==> src/rtl/card_arb_pkg.sv <==
// rtl/card_arb_pkg.sv - shared state encodings, card range and requester IDs for the card request arbiter
package card_arb_pkg;

    typedef enum logic [1:0] {
        ST_IDLE    = 2'd0,
        ST_REQ     = 2'd1,
        ST_WAIT    = 2'd2,
        ST_DELIVER = 2'd3
    } arb_state_t;

    localparam logic [3:0] CARD_MIN = 4'd1;
    localparam logic [3:0] CARD_MAX = 4'd13;

    localparam logic PLAYER = 1'b0;
    localparam logic DEALER = 1'b1;

    function automatic logic card_legal(input logic [3:0] card);
        return (card >= CARD_MIN) && (card <= CARD_MAX);
    endfunction

endpackage

==> src/rtl/card_request_arbiter_if.sv <==
// rtl/card_request_arbiter_if.sv - request, card-source and status bundle of the card request arbiter
interface card_request_arbiter_if;

    logic       req_player_i;
    logic       req_dealer_i;
    logic       shuffle_i;
    logic       card_req_o;
    logic       card_valid_i;
    logic [3:0] card_i;
    logic [3:0] card_o;
    logic       ack_player_o;
    logic       ack_dealer_o;
    logic [5:0] draws_o;
    logic       deck_empty_o;
    logic       err_o;
    logic [1:0] state_o;

    modport slave (
        input  req_player_i, req_dealer_i, shuffle_i, card_valid_i, card_i,
        output card_req_o, card_o, ack_player_o, ack_dealer_o,
               draws_o, deck_empty_o, err_o, state_o
    );

    modport master (
        output req_player_i, req_dealer_i, shuffle_i, card_valid_i, card_i,
        input  card_req_o, card_o, ack_player_o, ack_dealer_o,
               draws_o, deck_empty_o, err_o, state_o
    );

endinterface

==> src/rtl/card_arb_rr_pick.sv <==
// rtl/card_arb_rr_pick.sv - two-way round-robin pick between player and dealer pending flags
module card_arb_rr_pick (
    input  logic pend_player,
    input  logic pend_dealer,
    input  logic last_grant,
    output logic grant
);
    import card_arb_pkg::*;

    // On a tie the side that was not served last goes first.
    always_comb begin
        grant = PLAYER;
        if (pend_player && pend_dealer) begin
            grant = ~last_grant;
        end else if (pend_dealer) begin
            grant = DEALER;
        end
    end

endmodule

==> src/rtl/card_request_arbiter.sv <==
// rtl/card_request_arbiter.sv - arbitrates player/dealer card draws against a random card source
// Optional WAIT timeout with err_o strobe enabled by macro CARD_ARB_TIMEOUT_EN.
module card_request_arbiter #(
    parameter int MAX_CARDS   = 52,
    parameter int TIMEOUT_CYC = 15
) (
    input  logic                         clk_arb_i,
    input  logic                         rst_arb_i,
    card_request_arbiter_if.slave        bus
);
    import card_arb_pkg::*;

    localparam logic [5:0] DECK_SIZE = 6'(MAX_CARDS);

    arb_state_t state_q, state_d;
    logic       pend_player_q, pend_dealer_q;
    logic       last_grant_q, grant_q, grant_pick;
    logic [3:0] card_q;
    logic [5:0] draws_q;
    logic       deck_empty;
    logic       ack_player, ack_dealer;
    logic       timeout;

    card_arb_rr_pick u_rr_pick (
        .pend_player (pend_player_q),
        .pend_dealer (pend_dealer_q),
        .last_grant  (last_grant_q),
        .grant       (grant_pick)
    );

    assign deck_empty = (draws_q == DECK_SIZE);
    assign ack_player = (state_q == ST_DELIVER) && (grant_q == PLAYER);
    assign ack_dealer = (state_q == ST_DELIVER) && (grant_q == DEALER);

`ifdef CARD_ARB_TIMEOUT_EN
    localparam int CNT_W = $clog2(TIMEOUT_CYC + 1);

    logic [CNT_W-1:0] wait_cnt_q;
    logic             err_q;

    always_ff @(posedge clk_arb_i or posedge rst_arb_i) begin
        if (rst_arb_i) begin
            wait_cnt_q <= '0;
            err_q      <= 1'b0;
        end else begin
            err_q <= timeout;
            if (state_q == ST_WAIT && !timeout) begin
                wait_cnt_q <= wait_cnt_q + 1'b1;
            end else begin
                wait_cnt_q <= '0;
            end
        end
    end

    assign bus.err_o = err_q;
`else
    wire unused_timeout_cfg = |32'(TIMEOUT_CYC);

    assign bus.err_o = 1'b0;
`endif

    always_comb begin
        state_d = state_q;
        timeout = 1'b0;
        case (state_q)
            ST_IDLE: begin
                if ((pend_player_q || pend_dealer_q) && !deck_empty) begin
                    state_d = ST_REQ;
                end
            end
            ST_REQ: begin
                state_d = ST_WAIT;
            end
            ST_WAIT: begin
                // Out-of-range ranks are dropped and the source is asked again.
                if (bus.card_valid_i) begin
                    state_d = card_legal(bus.card_i) ? ST_DELIVER : ST_REQ;
                end
`ifdef CARD_ARB_TIMEOUT_EN
                else if (wait_cnt_q == CNT_W'(TIMEOUT_CYC - 1)) begin
                    timeout = 1'b1;
                    state_d = ST_IDLE;
                end
`endif
            end
            ST_DELIVER: begin
                state_d = ST_IDLE;
            end
            default: begin
                state_d = ST_IDLE;
            end
        endcase
    end

    always_ff @(posedge clk_arb_i or posedge rst_arb_i) begin
        if (rst_arb_i) begin
            state_q       <= ST_IDLE;
            pend_player_q <= 1'b0;
            pend_dealer_q <= 1'b0;
            last_grant_q  <= DEALER;
            grant_q       <= PLAYER;
            card_q        <= 4'd0;
            draws_q       <= 6'd0;
        end else begin
            state_q <= state_d;
            // A new pulse wins over the ack that would clear the flag.
            pend_player_q <= bus.req_player_i | (pend_player_q & ~ack_player);
            pend_dealer_q <= bus.req_dealer_i | (pend_dealer_q & ~ack_dealer);
            if (state_q == ST_IDLE && state_d == ST_REQ) begin
                grant_q <= grant_pick;
            end
            if (state_q == ST_WAIT && bus.card_valid_i && card_legal(bus.card_i)) begin
                card_q <= bus.card_i;
            end
            if (state_q == ST_DELIVER) begin
                last_grant_q <= grant_q;
            end
            if (bus.shuffle_i) begin
                draws_q <= 6'd0;
            end else if (state_q == ST_DELIVER && draws_q != DECK_SIZE) begin
                draws_q <= draws_q + 6'd1;
            end
        end
    end

    assign bus.card_req_o   = (state_q == ST_REQ);
    assign bus.card_o       = card_q;
    assign bus.ack_player_o = ack_player;
    assign bus.ack_dealer_o = ack_dealer;
    assign bus.draws_o      = draws_q;
    assign bus.deck_empty_o = deck_empty;
    assign bus.state_o      = state_q;

endmodule
==> src/flat_wrapper.sv <==
// flat-port wrapper written by rule: the top's interface ports become plain ports
module card_request_arbiter_flat import card_arb_pkg::*;
#(
    parameter int MAX_CARDS   = 52,
    parameter int TIMEOUT_CYC = 15
)
  (clk_arb_i, rst_arb_i, bus_req_player_i, bus_req_dealer_i, bus_shuffle_i, bus_card_valid_i, bus_card_i, bus_card_req_o, bus_card_o, bus_ack_player_o, bus_ack_dealer_o, bus_draws_o, bus_deck_empty_o, bus_err_o, bus_state_o);
  card_request_arbiter_if bus_i ();
  input  logic clk_arb_i;
  input  logic rst_arb_i;
  input wire logic [$bits(bus_i.req_player_i)-1:0] bus_req_player_i;
  input wire logic [$bits(bus_i.req_dealer_i)-1:0] bus_req_dealer_i;
  input wire logic [$bits(bus_i.shuffle_i)-1:0] bus_shuffle_i;
  input wire logic [$bits(bus_i.card_valid_i)-1:0] bus_card_valid_i;
  input wire logic [$bits(bus_i.card_i)-1:0] bus_card_i;
  output wire logic [$bits(bus_i.card_req_o)-1:0] bus_card_req_o;
  output wire logic [$bits(bus_i.card_o)-1:0] bus_card_o;
  output wire logic [$bits(bus_i.ack_player_o)-1:0] bus_ack_player_o;
  output wire logic [$bits(bus_i.ack_dealer_o)-1:0] bus_ack_dealer_o;
  output wire logic [$bits(bus_i.draws_o)-1:0] bus_draws_o;
  output wire logic [$bits(bus_i.deck_empty_o)-1:0] bus_deck_empty_o;
  output wire logic [$bits(bus_i.err_o)-1:0] bus_err_o;
  output wire logic [$bits(bus_i.state_o)-1:0] bus_state_o;
  assign bus_i.req_player_i = bus_req_player_i;
  assign bus_i.req_dealer_i = bus_req_dealer_i;
  assign bus_i.shuffle_i = bus_shuffle_i;
  assign bus_i.card_valid_i = bus_card_valid_i;
  assign bus_i.card_i = bus_card_i;
  assign bus_card_req_o = bus_i.card_req_o;
  assign bus_card_o = bus_i.card_o;
  assign bus_ack_player_o = bus_i.ack_player_o;
  assign bus_ack_dealer_o = bus_i.ack_dealer_o;
  assign bus_draws_o = bus_i.draws_o;
  assign bus_deck_empty_o = bus_i.deck_empty_o;
  assign bus_err_o = bus_i.err_o;
  assign bus_state_o = bus_i.state_o;
  card_request_arbiter #(.MAX_CARDS(MAX_CARDS), .TIMEOUT_CYC(TIMEOUT_CYC)) u_core (.clk_arb_i(clk_arb_i), .rst_arb_i(rst_arb_i), .bus(bus_i));
endmodule
==> config.mk <==
export PLATFORM = ihp-sg13g2
export DESIGN_NAME = card_request_arbiter_flat
export DESIGN_NICKNAME = d
export VERILOG_FILES = /design/src/rtl/card_arb_pkg.sv /design/src/rtl/card_request_arbiter_if.sv /design/src/rtl/card_arb_rr_pick.sv /design/src/rtl/card_request_arbiter.sv /design/src/flat_wrapper.sv
export SDC_FILE = /design/constraint.sdc
export NUM_CORES = 1
export LEC_CHECK = 0
export ABC_AREA = 1
export BUFFER_PORTS_ARGS = -buffer_cell sg13g2_buf_2
export CORE_AREA = 22 22 85 88
export DETAILED_ROUTE_END_ITERATION = 6
export DIE_AREA = 0 0 107 110
export PLACE_DENSITY = 0.73
export SLEW_MARGIN = 25
export SYNTH_ARGS = -nofsm -noshare
export SYNTH_HDL_FRONTEND = slang
export SYNTH_SLANG_ARGS = --single-unit
==> constraint.sdc <==
create_clock -name clk_arb_i -period 0.8 [get_ports clk_arb_i]
set_input_delay 0.04 -clock clk_arb_i [delete_from_list [all_inputs] [get_ports clk_arb_i]]
set_output_delay 0.04 -clock clk_arb_i [all_outputs]
set_load 0.005 [all_outputs]
Word level (Yosys, flattened, before mapping)
Index checks and enable logic that the tools add are counted.
- register bits: 16
- bits of input ports: 10
- output and inout bits: 17
- word-level logic and storage cells: 45
- $add $sub $neg: 1
- $lt $le $gt $ge: 2
- equality and inequality tests: 6
- muxes and demuxes: 8
- bitwise operators: 8
- reduce and logical (&&, ||, !) cells: 13
- operators with widths (kind ; number):
    $mux W6 ; 2
    $logic_and A1 B1 Y1 ; 9
    $pmux W2 S4 ; 1
    $add A6 B1 Y6 const B ; 1
    $eq A6 B6 Y1 const B ; 1
    $mux W2 ; 3
    $ne A6 B6 Y1 const B ; 1
    $eq A2 B1 Y1 const B ; 2
    $eq A2 B2 Y1 const B ; 2
    $ge A4 B1 Y1 const B ; 1
    $le A4 B4 Y1 const B ; 1
    $not A1 Y1 ; 4
    $and A1 B1 Y1 ; 2
    $logic_not A2 Y1 ; 1
    $mux W1 ; 2
    $or A1 B1 Y1 ; 2
    $reduce_bool A2 Y1 ; 1
    $logic_not A1 Y1 ; 1
    $logic_or A1 B1 Y1 ; 1

Longest topological paths before layout
Gate-level depths: netlist of run 1.
- depth in word-level cells: 7
- gate-level depth with buffers: 8

Cells and area by module
A second synthesis of run 1 with hierarchy kept.
- cells, all modules: 101
- area total of the unflattened synthesis: 1449.7 µm²
- modules (own cells, without submodules) (module ; instances ; cells an instance ; area an instance (µm²)):
    card_request_arbiter ; 1 ; 99 ; 1427.9
    card_arb_rr_pick ; 1 ; 2 ; 21.8

Least setup slack after synthesis of run 1
Ideal clock, no wire load.
- path type: reg-to-reg
- start point: register u_core.state_q[1], in the netlist u_core.bus.state_o[1]
- end point: register u_core.card_q[0], in the netlist u_core.bus.card_o[0]
- setup time: 0.127 ns
- arrival time: 0.649 ns
- slack: 0.024 ns
- cell stages (with the launch flop): 7
- path buffers: 1
- clock period less this slack: 0.776 ns
- cell sequence: dfrbpq_1 inv_4 nor2_2 and2_1 nand3_1 buf_4 o21ai_1
- word-level cells in the longest chain between the ends: 3
- RTL lines (item ; RTL line ; text):
    start, declared ; card_request_arbiter.sv:15 ; arb_state_t state_q, state_d;
    start signal, assigned ; card_request_arbiter.sv:105 ; state_q <= state_d;
    $eq A2 B2 Y1 ; card_request_arbiter.sv:112 ; if (state_q == ST_WAIT && bus.card_valid_i && card_legal(bus.card_i)) begin
    $logic_and A1 B1 Y1 (2 in series) ; card_request_arbiter.sv:112 ;
    end signal, assigned ; card_request_arbiter.sv:113 ; card_q <= bus.card_i;
    end, declared ; card_request_arbiter.sv:18 ; logic [3:0] card_q;
Every way passes these cells.
A chain may end at the register's enable or synchronous reset.

Worst setup path after layout of run 1
- start point: register u_core.state_q[1], in the netlist u_core.bus.state_o[1]
- end point: register u_core.draws_q[3], in the netlist u_core.bus.draws_o[3]
- word-level cells in the longest chain between the ends: 3
- RTL lines (item ; RTL line ; text):
    $eq A2 B2 Y1 ; card_request_arbiter.sv:120 ; end else if (state_q == ST_DELIVER && draws_q != DECK_SIZE) begin
    $logic_and A1 B1 Y1 ; card_request_arbiter.sv:120 ;
    $reduce_bool A2 Y1 (no source line) ; - ;
    end signal, assigned ; card_request_arbiter.sv:121 ; draws_q <= draws_q + 6'd1;
    end, declared ; card_request_arbiter.sv:19 ; logic [5:0] draws_q;
Every way passes these cells.

==> run summary, run 1 <==
• 2 — H-tree depth reported by CTS
• 39.74% — layout cell share with drive strength beyond 1
• 151 — non-filler instance count after layout
• 0 — Inserted Diodes
• done — clock tree from TritonCTS
• 0 — antenna-violating nets left
• u_core.bus.state_o[1]$_DFF_PP0_ — reg2reg start
• 49.44% — Layout Utilization
• 0 — final count of hold timing violations
• 107 um — Chip Width
• 20.68 um — detailed-route wire length per cell
• 4 — CP Max Fanout
• true — setup repair after global routing missed its margin
• 0.8333 ns — Final min period
• 38.84% — layout overhead on the synthesized area
• 108 — nets in the synthesized netlist
• 16 — sink count of the clock tree
• 1 — buffers and inverters on the worst path
• 248 — count of filler cells inserted in the layout
• simple AND/OR/NAND/NOR gates — cell family contributing the most delay on the critical path
• 0 — drc violations
• 0.05 ns — Clock Pin Slew Worst Setup and Hold Paths
• dfrbpq_2 — master of the slowest instance on the critical path
• 756 — vias in the first global route
• 2351 um — HPWL after detailed placement
• 0.01077 V — worst supply voltage drop on vdd
• 0.05852 ns — worst hold-check slack
• 19 — Netlist cell types
• flip-flop — endpoint class of the critical path
• 0 — number of antenna violations at the first check in global routing
• 0.2203 ns — pin slew with the least headroom to its limit
• 5.152 — vias per inst
• 0 — Max Cap Violations
• reg -> reg — startpoint-to-endpoint class of the critical path
• 794.7 um^2 — register area
• flip-flop — Critical Path Start Type
• 3123 um — wire length after detailed routing
• 0 — sum of overflow across all layers after global routing
• 1295 nW/um^2 — Pwr Density
• 0.006010 ns — Layout Skew
• 5 — depth of the worst register-to-register path
• u_core.bus.draws_o[3]$_DFFE_PP0P_ — worst flop-to-flop path endpoint
• 27 — number of top-level design ports
• 4716 um — wire length of the first global-routing pass
• 132 — number of placed instances, taps included
• 0 — tap cell count
• in -> reg — type of the tightest min-delay check
• 1 — number of warnings issued by yosys
• setup timing — violated checks
• 136.7 nW — Leak
• 163 — Final #Nets
• 0.90 ns — data arrival time of the critical path
• 54.48% — fraction of the yosys area taken by sequential cells
• 98 — Cells after Synth
• 6 — Setup-failing EPs final
• -0.03 ns — worst-case register-to-register setup slack
• 35.61% — starting utilization of the core area
• 91.21% — Rel. slew slack
• 14.68 um^2 — mean cell area of the mapped netlist
• 0.4855 — placer's final routability congestion estimate
• u_core.bus.card_o[2]$_DFFE_PP0P_ — endpoint with the worst hold slack
• 0.18 ns — clock latency on the worst-skew pair
• 1200 MHz — achievable frequency
• 3 — number of cells on the worst hold path
• 4 — total iterations of the first detailed-routing run
• 11770 um^2 — overall die area
• 5 — total CTS buffers
• 778 — via count
• bus_card_i[2] — Hold Crit Start
• 578.8 um^2 — area of the multi-input gates
• 25 — Port Buffer Count
• 0.86 ns — critical path required time
• 9 — pin count of the biggest net entering global routing
• 4041 um^2 — core region area
• 0 — max-slew violation count
• 3.855% — total routing usage reported by global routing
• 79 — detailed router's first-iteration violation count
• -0.03329 ns — final setup margin
• buf_1 > nand3_1 > nor2_2 > o21ai_1 > nor2_1 — Cell Chain, Critical Path
• 1439 um^2 — cell area after synthesis
• 104.2% — part of the cycle the worst path needs
• buf_2 — CTS root buf
• finished, violations left — outcome
• 110 um — Vert. Die Dim
• 0 — number of max-fanout violations in the final report
• 2 — CTS Buffer Depth
• 17 — num rows
• 0.22 ns — delay contributed by the slowest stage of the critical path
• 16 — FF+latch count, synth
where the power goes:
group          internal, mW  switching [mW]
Sequential             1.41           0.129
Clock                 0.123           0.166
Combinational         0.410           0.346
Total                  1.95           0.641
worst max-delay path by stage:
| stage | start | end | depth (start not counted) |
|---|---|---|---|
| floorplan | u_core.bus.state_o[1]$_DFF_PP0_ | u_core.bus.card_o[0]$_DFFE_PP0P_ | 6 |
| global placement | u_core.bus.state_o[1]$_DFF_PP0_ | u_core.bus.draws_o[4]$_DFFE_PP0P_ | 7 |
| detailed placement | u_core.bus.state_o[1]$_DFF_PP0_ | u_core.bus.draws_o[5]$_DFFE_PP0P_ | 5 |
| CTS | u_core.bus.state_o[1]$_DFF_PP0_ | bus_ack_player_o | 5 |
| global route | u_core.bus.state_o[1]$_DFF_PP0_ | u_core.bus.card_o[1]$_DFFE_PP0P_ | 6 |
| finish | u_core.bus.state_o[1]$_DFF_PP0_ | u_core.bus.draws_o[3]$_DFFE_PP0P_ | 5 |
logic make-up after synthesis:
kind of cell | Yosys count | share of synthesized area (%)
buf+inv | 19 | 8.323
compound gates | 14 | 9.079
flops | 16 | 54.48
other cells | 1 | 0.5044
simple gates | 48 | 27.62
worst reg2reg max path, stage delays in order, from the launching register on:
cell and delay, ns:
dfrbpq_2 0.22, buf_1 0.08, nand3_1 0.17, nor2_2 0.11, o21ai_1 0.08, nor2_1 0.06
synthesized netlist by cell type:
| cell | n | share of area, % |
|---|---|---|
| inv_1 | 16 | 6.1 |
| nand4_1 | 3 | 2.3 |
| buf_1 | 1 | 0.50 |
| buf_4 | 1 | 1.0 |
| nand2_2 | 2 | 1.5 |
| nor2_1 | 8 | 4.0 |
| tielo | 1 | 0.50 |
| a21oi_1 | 4 | 2.5 |
| inv_4 | 1 | 0.76 |
| nor2_2 | 2 | 1.5 |
| nand2b_1 | 3 | 1.9 |
| nor3_1 | 3 | 1.9 |
| nor2b_1 | 3 | 1.9 |
| dfrbpq_1 | 16 | 54 |
| a21o_1 | 1 | 0.88 |
| and2_1 | 1 | 0.63 |
| nand3_1 | 3 | 1.9 |
| o21ai_1 | 9 | 5.7 |
| nand2_1 | 20 | 10 |
metrics by stage:
step                      total power [mW]  setup WS, ns   TNS, ns  cell area [um^2]
after CTS                            2.502      -0.02931  -0.05028              1862
after floorplan                      1.828       0.02429         0              1439
after global routing                 2.736      -0.09124   -0.9257              1998
after global placement               2.122       0.01115         0              1733
final                                2.588      -0.03329   -0.1239              1998
after detailed placement             2.144      -0.05011   -0.1521              1733
registers in the layout (all words and copies together), names as in the netlist:
signal,cells
u_core.bus.state_o,2
u_core.pend_player_q,1
u_core.last_grant_q,1
u_core.grant_q,1
u_core.pend_dealer_q,1
u_core.bus.card_o,4
u_core.bus.draws_o,6
layer usage:
metal | wire length [um] | share of wire [%] | up-vias | GRT usage, %
Metal1 | - | - | 422 | -
Metal2 | 1850 | 59 | 342 | 10.58
Metal3 | 1207 | 39 | 14 | 5.414
Metal4 | 65 | 2.1 | 0 | 0
Metal5 | 0 | 0 | - | 0
placed cells by master (no fill, tap or decap), types with 2 or more instances in the layout:
master and n:
buf_2 30, a21oi_2 2, dlygate4sd3_1 2, nand2b_1 3, nand3_1 3, inv_1 12, nor2_2 6, nor3_1 2
a21oi_1 2, nor2b_2 2, inv_2 4, buf_8 2, nand2_2 5, o21ai_1 9, nand4_1 3, buf_1 20
dfrbpq_1 10, dfrbpq_2 6, nand2_1 17, nor2_1 4
repair_timing:
action	CTS	global route
setup buffers	6	6
setup endpoints to repair	13	16
gates resized for setup	9	16
pin swaps	3	6
hold buffers	1	1
hold endpoints to repair	2	1
final cells by class:
class / count / share of cell area, %
inverter: 17 / 5.268
timing repair buffer: 50 / 23.34
clock buffer: 5 / 2.271
tie: 1 / 0.3633
multi-input combinational: 62 / 28.97
sequential: 16 / 39.78
(Power assumes the default switching activity.)
==> run 2, diff against run 1 <==
--- a/config.mk
+++ b/config.mk
@@ -5,12 +5,11 @@
 export SDC_FILE = /design/constraint.sdc
 export NUM_CORES = 1
 export LEC_CHECK = 0
-export ABC_AREA = 1
 export BUFFER_PORTS_ARGS = -buffer_cell sg13g2_buf_2
 export CORE_AREA = 22 22 85 88
 export DETAILED_ROUTE_END_ITERATION = 6
 export DIE_AREA = 0 0 107 110
-export PLACE_DENSITY = 0.73
+export PLACE_DENSITY = 0.71
 export SLEW_MARGIN = 25
 export SYNTH_ARGS = -nofsm -noshare
 export SYNTH_HDL_FRONTEND = slang
==> run 2 against run 1 <==
The flow still finishes with violations (setup timing). Area after synthesis is 4.4% lower. First-iteration DRC count decreased by 46%. Wire length fell by 4.3%. Clock skew up 0.00096 ns.
==> run summary, run 2 <==
• finished, violations left — outcome
• setup timing — violated checks
• 0.19 ns — clock latency on the worst-skew pair
• 0.009901 V — worst supply voltage drop on vdd
• 39.01% — layout cell share with drive strength beyond 1
• 117 — number of placed instances, taps included
• 0.006972 ns — Layout Skew
• 4 — depth of the worst register-to-register path
• 18.34 um^2 — mean cell area of the mapped netlist
• 0 — tap cell count
• 7 — pin count of the biggest net entering global routing
• 25 — Port Buffer Count
• 1727 um^2 — total cell area at the placement stage
• buf_2, buf_1, dfrbpq_1 — most frequent cells in the layout
• 107 um — Chip Width
• in -> reg — type of the tightest min-delay check
• flip-flop — endpoint class of the critical path
• 692 — via count
• 0 — max-slew violation count
• 2 — CTS Buffer Depth
• 27 — number of top-level design ports
• simple AND/OR/NAND/NOR gates — cell family contributing the most delay on the critical path
• 2990 um — wire length after detailed routing
• 75 — Cells after Synth
• 246 — count of filler cells inserted in the layout
• 0 — Max Cap Violations
• 56.99% — post-synth top area share
• dfrbpq_1, mux2_1, nor2_1, nand2_1, xor2_1 — cell types with the largest area share after synthesis
• u_core.bus.card_o[0]$_DFFE_PP0P_ — endpoint with the worst hold slack
• 1201 MHz — achievable frequency
• 4041 um^2 — core region area
• 43 — detailed router's first-iteration violation count
• 1375 nW/um^2 — Pwr Density
• 17 — num rows
• 0.22 ns — delay contributed by the slowest stage of the critical path
• 0 — number of antenna violations at the first check in global routing
• 16 — FF+latch count, synth
• reg -> reg — startpoint-to-endpoint class of the critical path
• 34.04% — starting utilization of the core area
• 110 um — Vert. Die Dim
• 92.87% — Rel. slew slack
• dfrbpq_1 — most numerous cell in the Yosys netlist
• 2016 um^2 — post-route cell area
• 24 — Netlist cell types
• 5 — total CTS buffers
• 0 — antenna-violating nets left
• 569.7 um^2 — area of the multi-input gates
• 0 — sum of overflow across all layers after global routing
• 21.21 um — detailed-route wire length per cell
• buf_8 > nand3b_1 > nor2_2 > mux2_1 — Cell Chain, Critical Path
• 49.89% — Layout Utilization
• -0.03278 ns — final setup margin
• 11770 um^2 — overall die area
• 1 — buffers and inverters on the worst path
• 741 — vias in the first global route
• 2.772 mW — post-layout total power
• 46.57% — layout overhead on the synthesized area
• 104.1% — part of the cycle the worst path needs
• -0.03 ns — worst-case register-to-register setup slack
• 0.05 ns — Clock Pin Slew Worst Setup and Hold Paths
• 0 — number of max-fanout violations in the final report
• dfrbpq_1 — Top FF cell, synth
• 4.908 — vias per inst
• 6 — max FFs per register
• dfrbpq_1 — cell type contributing the most total cell area after synthesis
• u_core.bus.card_o[1]$_DFFE_PP0P_ — worst flop-to-flop path endpoint
• 150 — Final #Nets
• 16 — sink count of the clock tree
• buf_2 — CTS root buf
• 56.99% — fraction of the yosys area taken by sequential cells
• 2 — H-tree depth reported by CTS
• 141 — non-filler instance count after layout
• 4 — CP Max Fanout
• 1375 um^2 — cell area after synthesis
• 0.8328 ns — Final min period
• 0.1789 ns — pin slew with the least headroom to its limit
• 0.4831 — placer's final routability congestion estimate
• 2 — number of cells on the worst hold path
• 4 — total iterations of the first detailed-routing run
• 792.9 um^2 — register area
• 0 — drc violations
• u_core.bus.state_o[1]$_DFF_PP0_ — reg2reg start
• 0 — Inserted Diodes
• buf_2 — most common library cell in the layout ignoring fill and taps
• 85 — nets in the synthesized netlist
• done — clock tree from TritonCTS
• 136.5 nW — Leak
• dfrbpq_2 — master of the slowest instance on the critical path
• 0.87 ns — critical path required time
• 4636 um — wire length of the first global-routing pass
• flip-flop — Critical Path Start Type
• 1 — number of warnings issued by yosys
• dfrbpq_1, nor2_1, inv_1, nand2_1 — commonest cells in the netlist
• 0.90 ns — data arrival time of the critical path
• 0 — final count of hold timing violations
• bus_card_i[0] — Hold Crit Start
• 2222 um — HPWL after detailed placement
• 3.819% — total routing usage reported by global routing
• 8 — Setup-failing EPs final
• true — setup repair after global routing missed its margin
==> run 2: worst max-delay path by stage <==
stage | startpoint | to | slack (ns) | depth (start not counted)
after floorplan | u_core.bus.draws_o[1]$_DFFE_PP0P_ | u_core.bus.draws_o[5]$_DFFE_PP0P_ | 0.01 | 4
after global placement | u_core.bus.state_o[0]$_DFF_PP0_ | u_core.bus.card_o[0]$_DFFE_PP0P_ | 0.0001 | 3
after detailed placement | u_core.bus.draws_o[1]$_DFFE_PP0P_ | u_core.bus.draws_o[2]$_DFFE_PP0P_ | -0.06 | 4
after CTS | u_core.bus.draws_o[3]$_DFFE_PP0P_ | bus_deck_empty_o | -0.05 | 4
after global routing | u_core.bus.state_o[1]$_DFF_PP0_ | bus_ack_dealer_o | -0.10 | 5
final | u_core.bus.state_o[1]$_DFF_PP0_ | u_core.bus.card_o[1]$_DFFE_PP0P_ | -0.03 | 4
==> run 2: metrics by stage <==
step | hold WS (ns) | setup WS (ns) | TNS (ns)
floorplan | 0.09272 | 0.01134 | 0
global route | 0.03278 | -0.1005 | -0.9499
detailed placement | 0.2027 | -0.06140 | -0.1717
global placement | 0.1988 | 0.0001238 | 0
finish | 0.05397 | -0.03278 | -0.1804
CTS | 0.001731 | -0.05150 | -0.2953
==> run 2: logic make-up after synthesis <==
family | synth area share (%)
AOI/OAI and AO/OA | 4.747
xor gates and xnor gates | 5.277
buffers and inverters | 2.902
DFF | 56.99
muxes | 5.277
other | 0.5277
and+or+nand+nor | 24.28
==> run 2: power breakdown <==
part	total (mW)	switching (mW)	internal, mW
Clock	0.346	0.180	0.165
Sequential	1.53	0.108	1.42
Combinational	0.896	0.348	0.549
==> run 2: routing by layer <==
layer / wire (um) / vias to the layer above / global-route usage (%) / share of wire, %
Metal1: - / 389 / - / -
Metal4: 14 / 0 / 0 / 0.47
Metal3: 1313 / 4 / 6.051 / 44
Metal5: 0 / - / 0 / 0
Metal2: 1662 / 299 / 9.600 / 56
==> run 2: final cells by class <==
cell class                      count  area share (%)
Inverter                            6           1.620
Multi-Input combinational cell     51           28.26
Clock buffer                        8           3.330
Sequential cell                    16           39.33
Timing Repair Buffer               59           27.09
Tie cell                            1          0.3600
==> run 2: repair_timing <==
action                     4_1_cts  5_1_grt
pin swaps                        3        7
setup buffers                    9        6
resized for setup               12        8
hold endpoints to repair         1        3
hold buffers                     1        2
setup endpoints to repair       11       16
